==> config.mk <==
export PLATFORM = asap7
export DESIGN_NAME = temp_seg7_display_flat
export DESIGN_NICKNAME = d
export VERILOG_FILES = /design/src/rtl/temp_seg7_display_pkg.sv /design/src/rtl/temp_seg7_display_if.sv /design/src/rtl/temp_seg7_display_bin2bcd_seq.sv /design/src/rtl/temp_seg7_display.sv /design/src/flat_wrapper.sv
export SDC_FILE = /design/constraint.sdc
export NUM_CORES = 1
export LEC_CHECK = 0
export ABC_CLOCK_PERIOD_IN_PS = 460
export BUFFER_PORTS_ARGS = -buffer_cell BUFx2_ASAP7_75t_R
export CAP_MARGIN = 25
export CORE_ASPECT_RATIO = 0.8
export CORE_MARGIN = 1.5
export CORE_UTILIZATION = 50
export CORNER = TC
export CTS_BUF_LIST = BUFx4_ASAP7_75t_R BUFx8_ASAP7_75t_R
export CTS_CLUSTER_DIAMETER = 15
export DETAILED_ROUTE_END_ITERATION = 10
export PLACE_DENSITY = 0.75
export RECOVER_POWER = 100
export SLEW_MARGIN = 20
export SYNTH_ARGS = -nofsm -noshare
export SYNTH_HDL_FRONTEND = slang
export SYNTH_SLANG_ARGS = --single-unit
==> constraint.sdc <==
# times in ps, capacitances in fF
create_clock -name clk_100MHz -period 460 [get_ports clk_100MHz]
set_input_delay 23 -clock clk_100MHz [delete_from_list [all_inputs] [get_ports clk_100MHz]]
set_output_delay 23 -clock clk_100MHz [all_outputs]
set_load 2 [all_outputs]
==> src/rtl/temp_seg7_display_pkg.sv <==
// ---------------------------------------------------------------------------
// temp_disp_pkg
// Shared definitions for the temperature seven-segment display:
//   - active-low segment patterns, bit order {g,f,e,d,c,b,a}
//   - converter FSM state type
//   - digit index width and a BCD-nibble-to-segment decode helper
// ---------------------------------------------------------------------------
package temp_disp_pkg;

   localparam int IDX_W = 2;  // four digits on the display

   localparam logic [6:0] SEG_0     = 7'h40;
   localparam logic [6:0] SEG_1     = 7'h79;
   localparam logic [6:0] SEG_2     = 7'h24;
   localparam logic [6:0] SEG_3     = 7'h30;
   localparam logic [6:0] SEG_4     = 7'h19;
   localparam logic [6:0] SEG_5     = 7'h12;
   localparam logic [6:0] SEG_6     = 7'h02;
   localparam logic [6:0] SEG_7     = 7'h78;
   localparam logic [6:0] SEG_8     = 7'h00;
   localparam logic [6:0] SEG_9     = 7'h10;
   localparam logic [6:0] SEG_C     = 7'h46;
   localparam logic [6:0] SEG_F     = 7'h0E;
   localparam logic [6:0] SEG_BLANK = 7'h7F;

   typedef enum logic [1:0] {
      IDLE  = 2'd0,
      LOAD  = 2'd1,
      SHIFT = 2'd2,
      DONE  = 2'd3
   } conv_state_t;

   function automatic logic [6:0] seg_digit(input logic [3:0] i_d);
      logic [6:0] r;
      case (i_d)
         4'd0:    r = SEG_0;
         4'd1:    r = SEG_1;
         4'd2:    r = SEG_2;
         4'd3:    r = SEG_3;
         4'd4:    r = SEG_4;
         4'd5:    r = SEG_5;
         4'd6:    r = SEG_6;
         4'd7:    r = SEG_7;
         4'd8:    r = SEG_8;
         4'd9:    r = SEG_9;
         default: r = SEG_BLANK;
      endcase
      return r;
   endfunction

endpackage

==> src/rtl/temp_seg7_display_if.sv <==
// ---------------------------------------------------------------------------
// temp_seg7_display_if
// Bundles the reading input and the display drive of temp_seg7_display.
//   temp_in [7:0] : unsigned temperature reading
//   unit_f        : 1 = Fahrenheit, 0 = Celsius
//   seg [6:0]     : active-low cathodes {g,f,e,d,c,b,a}
//   dp            : active-low decimal point
//   an [3:0]      : active-low one-hot anodes, an[0] = rightmost digit
// master = reading source / display observer, slave = the display block.
// ---------------------------------------------------------------------------
interface temp_seg7_display_if;
   logic [7:0] temp_in;
   logic       unit_f;
   logic [6:0] seg;
   logic       dp;
   logic [3:0] an;

   modport master (output temp_in, unit_f, input seg, dp, an);
   modport slave  (input temp_in, unit_f, output seg, dp, an);
endinterface

==> src/rtl/temp_seg7_display_bin2bcd_seq.sv <==
// ---------------------------------------------------------------------------
// bin2bcd_seq
// Sequential double-dabble converter, 8-bit binary to three BCD nibbles.
// One conversion: LOAD (1 cycle), SHIFT (8 cycles), DONE (1 cycle).
//   i_clk, i_rst : clock, asynchronous active-high reset
//   i_start      : request a conversion (accepted only in IDLE)
//   i_bin [7:0]  : value to convert, sampled during LOAD
//   o_busy       : high in LOAD, SHIFT and DONE
//   o_done       : high for the single DONE cycle; o_bcd is final then
//   o_bcd [11:0] : {hundreds, tens, ones}
// ---------------------------------------------------------------------------
module bin2bcd_seq
   import temp_disp_pkg::*;
(
   input  logic        i_clk,
   input  logic        i_rst,
   input  logic        i_start,
   input  logic [7:0]  i_bin,
   output logic        o_busy,
   output logic        o_done,
   output logic [11:0] o_bcd
);

   conv_state_t r_state;
   conv_state_t w_next;
   logic [7:0]  r_bin;
   logic [11:0] r_bcd;
   logic [2:0]  r_bit_cnt;
   logic [11:0] w_bcd_adj;

   // NOTE: sequential state uses non-blocking assignments so every register
   // samples pre-edge values regardless of process ordering.
   always_ff @(posedge i_clk or posedge i_rst) begin
      if (i_rst) r_state <= IDLE;
      else       r_state <= w_next;
   end

   // NOTE: every combinational output gets a default first so no path
   // leaves it unassigned (which would infer a latch).
   always_comb begin
      w_next = r_state;
      case (r_state)
         IDLE:    if (i_start) w_next = LOAD;
         LOAD:    w_next = SHIFT;
         SHIFT:   if (r_bit_cnt == 3'd7) w_next = DONE;
         DONE:    w_next = IDLE;
         default: w_next = IDLE;
      endcase
   end

   always_comb begin
      o_busy = (r_state != IDLE);
      o_done = (r_state == DONE);
   end

   // Add-3 correction applied before each shift so a nibble >= 5 carries
   // correctly into the next decade after doubling.
   always_comb begin
      w_bcd_adj = r_bcd;
      for (int i = 0; i < 3; i++) begin
         if (r_bcd[4*i +: 4] >= 4'd5) w_bcd_adj[4*i +: 4] = r_bcd[4*i +: 4] + 4'd3;
      end
   end

   always_ff @(posedge i_clk or posedge i_rst) begin
      if (i_rst) begin
         r_bin     <= '0;
         r_bcd     <= '0;
         r_bit_cnt <= '0;
      end else begin
         case (r_state)
            LOAD: begin
               r_bin     <= i_bin;
               r_bcd     <= '0;
               r_bit_cnt <= '0;
            end
            SHIFT: begin
               {r_bcd, r_bin} <= {w_bcd_adj[10:0], r_bin, 1'b0};
               r_bit_cnt      <= r_bit_cnt + 3'd1;
            end
            default: ;
         endcase
      end
   end

   assign o_bcd = r_bcd;

endmodule

==> src/rtl/temp_seg7_display.sv <==
// ---------------------------------------------------------------------------
// temp_seg7_display
// Shows an 8-bit temperature as up to three decimal digits plus a unit
// letter on a 4-digit multiplexed seven-segment display. Leading zeros are
// blanked. A new conversion starts whenever the input differs from what is
// currently shown; the shown value only changes once a conversion finishes.
//   clk_100MHz : system clock
//   reset      : asynchronous active-high reset
//   disp       : temp_in, unit_f in; seg, dp, an out (all active-low)
// Parameter REFRESH_DIV: clock cycles each digit stays lit (>= 2).
// ---------------------------------------------------------------------------
module temp_seg7_display
   import temp_disp_pkg::*;
#(
   parameter int REFRESH_DIV = 100000
) (
   input  logic           clk_100MHz,
   input  logic           reset,
   temp_seg7_display_if.slave disp
);

   localparam int CNT_W = (REFRESH_DIV > 1) ? $clog2(REFRESH_DIV) : 1;

   logic             w_start;
   logic             w_busy;
   logic             w_done;
   logic [11:0]      w_bcd;
   logic [6:0]       w_seg_next;

   logic             r_load;
   logic [7:0]       r_pend_val;
   logic             r_pend_unit;
   logic [7:0]       r_last_val;
   logic             r_last_unit;
   logic             r_shown_valid;
   logic [11:0]      r_disp_bcd;
   logic [CNT_W-1:0] r_scan_cnt;
   logic [IDX_W-1:0] r_idx;
   logic [6:0]       r_seg;
   logic [3:0]       r_an;

   assign w_start = !r_shown_valid
                 || (disp.temp_in != r_last_val)
                 || (disp.unit_f  != r_last_unit);

   bin2bcd_seq u_bin2bcd (
      .i_clk   (clk_100MHz),
      .i_rst   (reset),
      .i_start (w_start),
      .i_bin   (disp.temp_in),
      .o_busy  (w_busy),
      .o_done  (w_done),
      .o_bcd   (w_bcd)
   );

   // r_load marks the converter's LOAD cycle, so value and unit are captured
   // on the same edge the converter samples its input.
   always_ff @(posedge clk_100MHz or posedge reset) begin
      if (reset) begin
         r_load        <= 1'b0;
         r_pend_val    <= '0;
         r_pend_unit   <= 1'b0;
         r_last_val    <= '0;
         r_last_unit   <= 1'b0;
         r_shown_valid <= 1'b0;
         r_disp_bcd    <= '0;
      end else begin
         r_load <= w_start && !w_busy;
         if (r_load) begin
            r_pend_val  <= disp.temp_in;
            r_pend_unit <= disp.unit_f;
         end
         if (w_done) begin
            r_disp_bcd    <= w_bcd;
            r_last_val    <= r_pend_val;
            r_last_unit   <= r_pend_unit;
            r_shown_valid <= 1'b1;
         end
      end
   end

   always_ff @(posedge clk_100MHz or posedge reset) begin
      if (reset) begin
         r_scan_cnt <= '0;
         r_idx      <= '0;
      end else if (r_scan_cnt == CNT_W'(REFRESH_DIV - 1)) begin
         r_scan_cnt <= '0;
         r_idx      <= r_idx + IDX_W'(1);
      end else begin
         r_scan_cnt <= r_scan_cnt + CNT_W'(1);
      end
   end

   always_comb begin
      w_seg_next = SEG_BLANK;
      case (r_idx)
         2'd0: w_seg_next = r_last_unit ? SEG_F : SEG_C;
         2'd1: w_seg_next = seg_digit(r_disp_bcd[3:0]);
         2'd2: if (r_disp_bcd[11:4] != 8'd0) w_seg_next = seg_digit(r_disp_bcd[7:4]);
         2'd3: if (r_disp_bcd[11:8] != 4'd0) w_seg_next = seg_digit(r_disp_bcd[11:8]);
         default: w_seg_next = SEG_BLANK;
      endcase
   end

   // seg and an are both registered from the same index so they switch
   // together and never show one digit's pattern on a neighbouring anode.
   always_ff @(posedge clk_100MHz or posedge reset) begin
      if (reset) begin
         r_seg <= SEG_BLANK;
         r_an  <= 4'hF;
      end else begin
         r_seg <= w_seg_next;
         r_an  <= ~(4'b0001 << r_idx);
      end
   end

   assign disp.seg = r_seg;
   assign disp.an  = r_an;
   assign disp.dp  = 1'b1;

endmodule

==> src/flat_wrapper.sv <==
// flat-port wrapper written by rule: the top's interface ports become plain ports
module temp_seg7_display_flat import temp_disp_pkg::*;
#(
   parameter int REFRESH_DIV = 100000
)
  (clk_100MHz, reset, disp_temp_in, disp_unit_f, disp_seg, disp_dp, disp_an);
  temp_seg7_display_if disp_i ();
  input  logic clk_100MHz;
  input  logic reset;
  input wire logic [$bits(disp_i.temp_in)-1:0] disp_temp_in;
  input wire logic [$bits(disp_i.unit_f)-1:0] disp_unit_f;
  output wire logic [$bits(disp_i.seg)-1:0] disp_seg;
  output wire logic [$bits(disp_i.dp)-1:0] disp_dp;
  output wire logic [$bits(disp_i.an)-1:0] disp_an;
  assign disp_i.temp_in = disp_temp_in;
  assign disp_i.unit_f = disp_unit_f;
  assign disp_seg = disp_i.seg;
  assign disp_dp = disp_i.dp;
  assign disp_an = disp_i.an;
  temp_seg7_display #(.REFRESH_DIV(REFRESH_DIV)) u_core (.clk_100MHz(clk_100MHz), .reset(reset), .disp(disp_i));
endmodule
==> out/qor.yml, run 1 <==
clock_tree:
  root_buffer: "BUFx4"
  tritoncts: "done"
  cts_max_level: 3
  cts.sink_count: 87
  clk_latency_ps: 66
  numCtsBuffers: 9
  path_clk_slew_ps: 27
  clockBufferDepth: 2
die:
  core_sq_um: 135
  num_rows: 38
  initial_core_util: 0.513
  die_h_microns: 13.5
  die_area_sq_um: 218
  ios: 23
  die_width_microns: 16.1
global_route:
  grt_pass1_vias: 3951
  track_usage: 0.0639
  grt_pass1_wl_mm: 1.86
  grt-ovfl-total: 0
  grt_max_degree: 52
pwr:
  p_per_area_nw_per_um2: 12400
  vdd_drop_max_v: 0.00327
  p_leak_uw: 0.0508
critical_path:
  startpoint_type: "flip-flop"
  critPathKind: "flip-flop to flip-flop"
  critPathMaxFanout: 6
  critPathRequiredTime_ps: 509
  rr_worst_depth: 5
  crit_path_end_kind: "flip-flop"
  crit_arrival_ps: 393
synthesis:
  synth_top_area_cell: "DFFASRHQNx1"
  yosys_warnings: 1
  synth.distinct_cells: 30
  ys.flop_type: "DFFASRHQNx1"
  ys_async_sr_fraction: 1.00
  ys_seq_area_frac: 0.477
  synth_area_sq_um: 69.1
  synth.top_cells.by_area: "DFFASRHQNx1 (48%), NAND2x1 (5.6%), AO21x1 (4.7%), OA21x2 (4.4%), BUFx2 (3.6%)"
  synth_cells: 464
  synth_top_area_share: 0.477
  synth.avg_cell_area_sq_um: 0.149
  ys_ff_latch: 87
cells_and_area:
  seqCellArea_sq_um: 33.0
  n_fill_cell: 650
  multiInputGateArea_sq_um: 31.5
  nets: 582
  drive_above_1_share: 0.271
  stdcell_count: 651
  mostFrequentLayoutCells: "TIEHIx1 (88), DFFASRHQNx1 (87), INVx1 (48)"
  antennaDiodeCount: 0
  areaGrowthSynthToFinish_pct: 11.8
  layout_commonest_cell: "TIEHIx1"
routing:
  routed_wl_mm: 1.13
  drt-initial-drc-count: 115
  vias: 4439
  via_per_inst: 6.82
  wl_per_cell_microns: 1.74
  first_pass_iters: 4
  antenna_left: 0
  drc: 0
timing:
  finalCriticalPeriod_ps: 344
  setup_viol: 0
  rsz0062_at_grt: "false"
  setup-tns-final_ps: 0
  relSlewSlack: -0.430
  skew_ps: 5.10
  finalHoldViolCount: 0
  max_freq_mhz: 2900
  slew_violations: 52
  tightest_slew_ps: 458
  fin_crit_sh: 0.749
placed_design:
  place_inst: 618
  dp_hpwl_microns: 805
  place_congestion: 0.547
  io_buffers: 21
min_path:
  whs_path_depth: 3
  hold_path.class: "input port to flip-flop"
flow_run:
  maxCapViolCount: 1
outcome:
  status: "finished, violations left"
  violations: "max-capacitance violations, max-slew violations"
-- logic make-up (layout without fill, tap and decap cells) --
group,after synthesis,in the layout,share of synthesized area
xor+xnor,25,25,0.0580
simple gates,129,129,0.171
compound gates,140,140,0.227
flops,87,87,0.477
buf+inv,82,106,0.0663
other cells,1,88,0.000633
-- critical path, stage by stage (launching register included) --
cell	delay, ps
DFFASRHQNx1	80
OR5x1	69
OR5x1	68
OR4x1	53
XOR2x2	38
AND2x2	19
-- metal layers --
metal / GRT usage / vias to the layer above / wire length (microns)
M5: 0.0140 / 0 / 18
M1: - / 1696 / -
M4: 0.0182 / 16 / 92
M2: 0.155 / 2485 / 456
M7: 0 / - / 0
M6: 0 / 0 / 0
M3: 0.125 / 242 / 563
-- flip-flops by register name (all words and copies together), names as in the netlist --
| register | count |
|---|---|
| u_core.u_bin2bcd.r_bit_cnt | 3 |
| u_core.u_bin2bcd.o_bcd | 12 |
| u_core.r_idx | 2 |
| u_core.r_pend_unit | 1 |
| u_core.r_last_unit | 1 |
| u_core.r_scan_cnt | 17 |
| u_core.u_bin2bcd.r_state | 2 |
| u_core.u_bin2bcd.r_bin | 8 |
| u_core.r_pend_val | 8 |
| u_core.disp.seg | 7 |
| u_core.r_shown_valid | 1 |
| u_core.disp.an | 4 |
| u_core.r_disp_bcd | 12 |
| u_core.r_last_val | 8 |
| u_core.r_load | 1 |
-- synth_stat cells (8+ instances only) --
cell type	instances
NOR2x1	10
DFFASRHQNx1	87
BUFx2	34
OA21x2	30
XOR2x2	11
AND2x2	23
AND3x1	9
OR4x1	9
AOI21x1	13
INVx1	48
OA211x2	8
XNOR2x2	14
OAI22x1	10
NAND2x1	44
AO22x1	11
OAI21x1	17
AO21x1	37
OR3x1	17
-- timing repair --
item | in CTS | in global routing
endpoints found under the hold margin | 56 | 2
gates resized for setup | 0 | 0
setup buffers | 0 | 0
hold buffers | 16 | 2
-- worst paths after layout --
check / start / endpoint / slack, ps
worst max-delay path: u_core.r_scan_cnt[0] / u_core.r_scan_cnt[15] / 116
worst min-delay path: disp_temp_in[1] / u_core.r_pend_val[1] / 3
worst max register to register: u_core.r_scan_cnt[0] / u_core.r_scan_cnt[15] / 116
worst min register to register: u_core.r_shown_valid / u_core.r_shown_valid / 56
max in group asynchronous: reset / u_core.u_bin2bcd.r_bit_cnt[1] / 152
min in group asynchronous: reset / u_core.r_scan_cnt[13] / 88
-- power breakdown --
group	leakage [uW]	switching, uW	internal [uW]
Combinational	0.0343	202	221
Clock	0.00168	76.0	44.2
Sequential	0.0148	118	295
Total	0.0508	396	561
-- metrics by stage --
stage	power [uW]	util	worst slack, ps	instance area [sq um]	hold slack, ps
6_report	956	0.574	116	77.2	3.07
3_5_place_dp	838	0.554	124	74.5	54.5
4_1_cts	957	0.573	119	77.2	0.180
2_1_floorplan	814	-	87.6	72.9	31.8
3_3_place_gp	828	0.554	128	74.5	53.1
5_1_grt	994	0.574	110	77.2	0.111
-- layout make-up --
type,count,share of cell area
Inverter,48,0.0272
Sequential cell,87,0.427
Clock inverter,5,0.00547
Tie cell,88,0.0498
Multi-Input combinational cell,294,0.408
Tap cell,76,0.0287
Clock buffer,10,0.0132
Timing Repair Buffer,43,0.0408
(Power assumes the default switching activity.)
==> run 2, diff against run 1 <==
- ABC_AREA: default -> 1
- ABC_CLOCK_PERIOD_IN_PS: 460 -> 335
- clock period: 460 -> 335 ps (I/O delays scaled with it)
==> run 2 against run 1 <==
Compared with the run above:
- the run still ends with max-capacitance violations, max-slew violations unresolved
- clock power is 49% higher
- via count is 1.8% higher
- global-route usage is 0.20 points higher
- combinational power is 33% higher
- first-iteration DRC count is 37% lower
- critical path depth stayed put
- die area is 4.2% higher
- routed wire length is 1.2% higher
- register-to-register slack worse by 84 ps
- non-clock buffer count is 2 higher
- synthesized cell count is 6.7% higher
- design area is 5.3% higher
- largest power group unchanged
==> out/qor.yml, run 2 <==
die:
  num_rows: 39  # was 38
  initial_core_util: 0.514  # was 0.513
  core_sq_um: 142  # was 135 sq um
  die_h_microns: 13.8  # was 13.5 microns
  die_width_microns: 16.5  # was 16.1 microns
  ios: 23  # unchanged
  die_area_sq_um: 227  # was 218 sq um
flow_run:
  maxCapViolCount: 1  # unchanged
routing:
  drc: 0  # unchanged
  vias: 4520  # was 4439
  wl_per_cell_microns: 1.63  # was 1.74 microns
  routed_wl_mm: 1.14  # was 1.13 mm
  drt-initial-drc-count: 72  # was 115
  first_pass_iters: 4  # unchanged
  via_per_inst: 6.44  # was 6.82
  antenna_left: 0  # unchanged
cells_and_area:
  nets: 630  # was 582
  layout_commonest_cell: "TIEHIx1"  # unchanged
  antennaDiodeCount: 0  # unchanged
  areaGrowthSynthToFinish_pct: 11.8  # about the same
  mostFrequentLayoutCells: "TIEHIx1 (88), DFFASRHQNx1 (87), INVx1 (68)"  # was TIEHIx1 (88), DFFASRHQNx1 (87), INVx1 (48)
  largest_reg_flops: 17  # unchanged
  drive_above_1_share: 0.202  # was 0.271
  largest_register: "u_core.r_scan_cnt"  # unchanged
synthesis:
  synth_area_sq_um: 72.7  # was 69.1 sq um
  synth_top_area_share: 0.453  # was 0.477
  ys_ff_latch: 87  # unchanged
  synth.distinct_cells: 37  # was 30
  synth_cells: 495  # was 464
  yosys_warnings: 1  # unchanged
  synth_most_common_cell: "DFFASRHQNx1"  # unchanged
  synth_top_area_cell: "DFFASRHQNx1"  # unchanged
  netlist_top_cells_count: "DFFASRHQNx1 (87), INVx1 (67), NOR2x1 (53), NAND2x1 (51), AO21x1 (44)"  # was DFFASRHQNx1 (87), INVx1 (48), NAND2x1 (44), AO21x1 (37), BUFx2 (34)
  ys_async_sr_fraction: 1.00  # unchanged
  ys_seq_area_frac: 0.453  # was 0.477
  ys.flop_type: "DFFASRHQNx1"  # unchanged
  synth.top_cells.by_area: "DFFASRHQNx1 (45%), NOR2x1 (6.4%), NAND2x1 (6.1%), AO21x1 (5.3%), OAI21x1 (5.3%)"  # was DFFASRHQNx1 (48%), NAND2x1 (5.6%), AO21x1 (4.7%), OA21x2 (4.4%), BUFx2 (3.6%)
  synth.avg_cell_area_sq_um: 0.147  # was 0.149 sq um
critical_path:
  crit_start: "u_core.u_bin2bcd.r_state[0]"  # was u_core.r_scan_cnt[0]
  crit_path_end_kind: "flip-flop"  # unchanged
  startpoint_type: "flip-flop"  # unchanged
  critPathRequiredTime_ps: 380  # was 509 ps
  reg2reg_from: "u_core.u_bin2bcd.r_state[0]"  # was u_core.r_scan_cnt[0]
  r2r_setup_slack_ps: 32  # was 116 ps
  r2r-end: "u_core.u_bin2bcd.o_bcd[9]"  # was u_core.r_scan_cnt[15]
  critPathKind: "flip-flop to flip-flop"  # unchanged
  crit_arrival_ps: 349  # was 393 ps
  crit_end: "u_core.u_bin2bcd.o_bcd[9]"  # was u_core.r_scan_cnt[15]
  rr_worst_depth: 5  # unchanged
  critPathMaxFanout: 13  # was 6
global_route:
  grt-ovfl-total: 0  # unchanged
  use_m4: 0.0244  # was 0.0182
  grt_pass1_wl_mm: 1.98  # was 1.86 mm
  grt_max_degree: 47  # was 52
  grt_pass1_vias: 4187  # was 3951
  grtUsagem2: 0.161  # was 0.155
  track_usage: 0.0660  # was 0.0639
  use_m3: 0.126  # was 0.125
  busiest_layer: "M2"  # unchanged
clock_tree:
  clockBufferDepth: 2  # unchanged
  path_clk_slew_ps: 25  # was 27 ps
  clk_latency_ps: 65  # was 66 ps
  root_buffer: "BUFx4"  # unchanged
  cts_hold_buf: 20  # was 16
  cts_max_level: 3  # unchanged
  cts_setup_buffers: 0  # unchanged
  tritoncts: "done"  # unchanged
  cts.sink_count: 87  # unchanged
  cts-resized-gates: 0  # unchanged
  numCtsBuffers: 9  # unchanged
timing:
  setup_viol: 0  # unchanged
  setup-tns-final_ps: 0  # unchanged
  fin_crit_sh: 0.905  # was 0.749
  finalHoldViolCount: 0  # unchanged
  skew_ps: 4.38  # was 5.10 ps
  finalCriticalPeriod_ps: 303  # was 344 ps
  tightest_slew_ps: 436  # was 458 ps
  holdWs_ps: 9.84  # was 3.07 ps
  rsz0062_at_grt: "false"  # unchanged
  max_freq_mhz: 3300  # was 2900 MHz
  slew_violations: 47  # was 52
  relSlewSlack: -0.363  # was -0.430
pwr:
  vdd_drop_max_v: 0.00408  # was 0.00327 V
  p_leak_uw: 0.0540  # was 0.0508 uW
  p_per_area_nw_per_um2: 15100  # was 12400 nW/um^2
min_path:
  hold_path.class: "input port to flip-flop"  # unchanged
placed_design:
  io_buffers: 21  # unchanged
  place_congestion: 0.566  # was 0.547
  dp_hpwl_microns: 845  # was 805 microns
outcome:
  violations: "max-capacitance violations, max-slew violations"  # unchanged
  status: "finished, violations left"  # unchanged
## run 2: cell count changes in the layout (fill, tap and decap cells not counted), sizes merged, moves of 10 or more
cell,before,now
AO22,11,1
OA21,30,14
OR3,17,3
NOR2,10,61
NAND2,44,54
OAI21,17,33
INV,53,78
AND2,23,11
## run 2: power breakdown
part | internal (uW) | total [uW] | switching, uW
sequential | 379 | 489 | 110
clock | 74.3 | 179 | 104
combinational | 242 | 561 | 319
total | 695 | 1230 | 533
## run 2: routing by layer
metal / routed length (microns) / vias to the layer above
M6: 0 / 0
M4: 96 / 19
M7: 0 / -
M5: 17 / 0
M2: 467 / 2528
M1: - / 1745
M3: 561 / 228
## run 2: cells by family after synthesis
logic type	Yosys count	share of synthesized area
AOI/OAI and AO/OA	130	0.193
DFF	87	0.453
and+or+nand+nor	158	0.220
other	1	0.000601
xor gates and xnor gates	27	0.0597
buffers and inverters	92	0.0730
## run 2: critical path, cell delays in order (launching register included)
cell         delay, ps
DFFASRHQNx1         85
INVx8               20
NOR2x1              40
NOR2x1              56
INVx2               52
OAI22x1             27
## run 2: metrics by stage
stage          instances  power [uW]  cell area, sq um  utilization  worst slack [ps]
2_1_floorplan        582        1030              76.6            -               105
3_3_place_gp         666        1050              78.9        0.557              64.1
6_report             702        1230              81.3        0.574              31.9
4_1_cts              702        1240              82.0        0.579              56.6
5_1_grt              702        1280              81.3        0.574              23.9
3_5_place_dp         666        1060              78.9        0.557              59.8
## run 2: cell type report
| cell class | instances | area (sq um) |
|---|---|---|
| tie cells | 88 | 3.85 |
| fillers | 738 | 60.3 |
| multi-input cells | 315 | 33.8 |
| repair buffers | 45 | 3.31 |
| inverters | 73 | 3.43 |
| clock buffers | 11 | 1.27 |
| well taps | 78 | 2.27 |
| flip-flops and latches | 87 | 33.0 |
| clock inverters | 5 | 0.379 |
## run 2: worst min path at each step
stage	start	to	slack (ps)	cells after the start
after global routing	disp_unit_f	u_core.r_pend_unit	6	4
final	disp_unit_f	u_core.r_pend_unit	10	4
after global placement	disp_unit_f	u_core.r_pend_unit	48	2
after CTS	disp_unit_f	u_core.r_pend_unit	8	4
after floorplan	disp_temp_in[0]	u_core.u_bin2bcd.r_bin[0]	26	1
after detailed placement	disp_unit_f	u_core.r_pend_unit	48	2
==> run 3, diff against run 2 <==
- RECOVER_POWER: 100 -> default
==> run 3 against run 2 <==
Compared with the run above:
- power rose by 0.54%
- setup slack better by 23 ps
- sequential share of layout area is 0.36 points lower
- the flow now finishes without violations
- clock power about the same
- die area is the same
- first-iteration DRC count is 14% higher
- utilization grew 0.51 points
- sequential cell count unchanged
- critical path type unchanged
==> out/qor.yml, run 3 (synthesis results as in run 2) <==
global_route:
  track_usage: 0.0660  # unchanged
  grt-ovfl-total: 0  # unchanged
  grt_pass1_vias: 4187  # unchanged
  grt_max_degree: 47  # unchanged
  grt_pass1_wl_mm: 1.98  # unchanged
placed_design:
  place_congestion: 0.566  # unchanged
  dp_hpwl_microns: 845  # unchanged
  io_buffers: 21  # unchanged
clock_tree:
  root_buffer: "BUFx4"  # unchanged
  path_clk_slew_ps: 25  # about the same
  cts.sink_count: 87  # unchanged
  cts_max_level: 3  # unchanged
  numCtsBuffers: 9  # unchanged
  tritoncts: "done"  # unchanged
  clockBufferDepth: 2  # unchanged
  clk_latency_ps: 65  # about the same
pwr:
  switchingPower_uw: 538  # was 533 uW
  p_per_area_nw_per_um2: 15100  # about the same
  clkPwrFrac: 0.145  # about the same
  p_int_uw: 698  # was 695 uW
  vdd_drop_max_v: 0.00410  # was 0.00408 V
  p_sw_frac: 0.435  # was 0.434
  p_leak_uw: 0.0549  # was 0.0540 uW
  power_frac_comb: 0.459  # was 0.457
  pwr-share-seq: 0.396  # was 0.398
die:
  die_h_microns: 13.8  # unchanged
  die_width_microns: 16.5  # unchanged
  initial_core_util: 0.514  # unchanged
  num_rows: 39  # unchanged
  core_sq_um: 142  # unchanged
  die_area_sq_um: 227  # unchanged
  ios: 23  # unchanged
cells_and_area:
  final_core_util: 0.579  # was 0.574
  largest_register: "u_core.r_scan_cnt"  # unchanged
  layout_commonest_cell: "TIEHIx1"  # unchanged
  antennaDiodeCount: 0  # unchanged
  largest_reg_flops: 17  # unchanged
  drive_above_1_share: 0.218  # was 0.202
  nets: 630  # unchanged
  areaGrowthSynthToFinish_pct: 12.8  # was 11.8%
  mostFrequentLayoutCells: "TIEHIx1 (88), DFFASRHQNx1 (87), INVx1 (66)"  # was TIEHIx1 (88), DFFASRHQNx1 (87), INVx1 (68)
critical_path:
  startpoint_type: "flip-flop"  # unchanged
  rr_worst_depth: 5  # unchanged
  crit_arrival_ps: 326  # was 349 ps
  critPathRequiredTime_ps: 381  # was 380 ps
  r2r_setup_slack_ps: 55  # was 32 ps
  crit_path_end_kind: "flip-flop"  # unchanged
  critPathKind: "flip-flop to flip-flop"  # unchanged
  critPathMaxFanout: 17  # was 13
  r2r-end: "u_core.u_bin2bcd.o_bcd[9]"  # unchanged
  reg2reg_from: "u_core.u_bin2bcd.r_state[1]"  # was u_core.u_bin2bcd.r_state[0]
timing:
  skew_ps: 4.40  # was 4.38 ps
  slew_violations: 0  # was 47
  setup_viol: 0  # unchanged
  max_freq_mhz: 3570  # was 3300 MHz
  relSlewSlack: 0.482  # was -0.363
  finalCriticalPeriod_ps: 280  # was 303 ps
  finalHoldViolCount: 0  # unchanged
  setup-tns-final_ps: 0  # unchanged
  tightest_slew_ps: 166  # was 436 ps
  holdWs_ps: 9.89  # was 9.84 ps
  rsz0062_at_grt: "false"  # unchanged
  fin_crit_sh: 0.837  # was 0.905
routing:
  antenna_left: 0  # unchanged
  vias: 4532  # was 4520
  wl_per_cell_microns: 1.63  # about the same
  routed_wl_mm: 1.15  # was 1.14 mm
  drc: 0  # unchanged
  via_per_inst: 6.46  # was 6.44
  first_pass_iters: 4  # unchanged
  drt-initial-drc-count: 82  # was 72
outcome:
  status: "finished, final reports clean"  # was finished, violations left
min_path:
  hold_path.class: "input port to flip-flop"  # unchanged
  whs_path_depth: 4  # unchanged
  holdCritStartpoint: "disp_unit_f"  # unchanged
  min_to: "u_core.r_pend_unit"  # unchanged
flow_run:
  maxCapViolCount: 0  # was 1
run 3: metrics by stage:
stage,power (uW),worst slack (ps),area (sq um),cells
final,1240,54.5,82.0,702
after global placement,1050,64.1,78.9,666
after floorplan,1030,105,76.6,582
after global routing,1290,43.6,82.0,702
after detailed placement,1060,59.8,78.9,666
after CTS,1240,56.6,82.0,702
run 3: worst max-delay path by stage:
stage | depth (start not counted) | startpoint | end | slack (ps)
after global routing | 5 | u_core.u_bin2bcd.r_state[1] | u_core.u_bin2bcd.o_bcd[1] | 44
after detailed placement | 5 | u_core.u_bin2bcd.r_state[1] | u_core.u_bin2bcd.o_bcd[9] | 60
after global placement | 5 | u_core.u_bin2bcd.r_state[1] | u_core.u_bin2bcd.o_bcd[4] | 64
after floorplan | 6 | u_core.r_scan_cnt[0] | u_core.r_idx[0] | 105
final | 5 | u_core.u_bin2bcd.r_state[1] | u_core.u_bin2bcd.o_bcd[9] | 55
after CTS | 5 | u_core.u_bin2bcd.r_state[1] | u_core.u_bin2bcd.o_bcd[9] | 57
run 3: repair_timing:
| item | CTS | global route |
|---|---|---|
| endpoints found under the hold margin | 51 | 0 |
| hold buffers | 20 | 0 |
| setup buffers | 0 | 0 |
| gates resized for setup | 0 | 0 |
run 3: layer usage:
metal / global-route usage / vias to the layer above / routed length [microns]
M1: - / 1744 / -
M2: 0.161 / 2559 / 471
M3: 0.126 / 208 / 565
M4: 0.0244 / 21 / 90
M5: 0.0126 / 0 / 17
M6: 0 / 0 / 0
M7: 0 / - / 0
run 3: worst max-delay path, cell delays in order (launching register included):
cell and delay [ps]:
DFFASRHQNx1 78, INVx2 46, NOR2x2 34, NOR2x2 33, INVx2 41, OAI22x1 26
run 3: power by group through the flow:
stage | combinational, uW | sequential (uW) | clock (uW)
final | 567 | 490 | 179
after global routing | 599 | 498 | 191
after CTS | 566 | 489 | 182
after detailed placement | 562 | 497 | 0
after global placement | 551 | 495 | 0
after floorplan | 577 | 454 | 0
run 3: cell type report:
type | count | area [sq um]
Tap cell | 78 | 2.27
Tie cell | 88 | 3.85
Fill cell | 731 | 59.6
Clock buffer | 11 | 1.27
Timing Repair Buffer | 45 | 3.40
Multi-Input combinational cell | 315 | 34.4
Inverter | 73 | 3.47
Clock inverter | 5 | 0.379
Sequential cell | 87 | 33.0
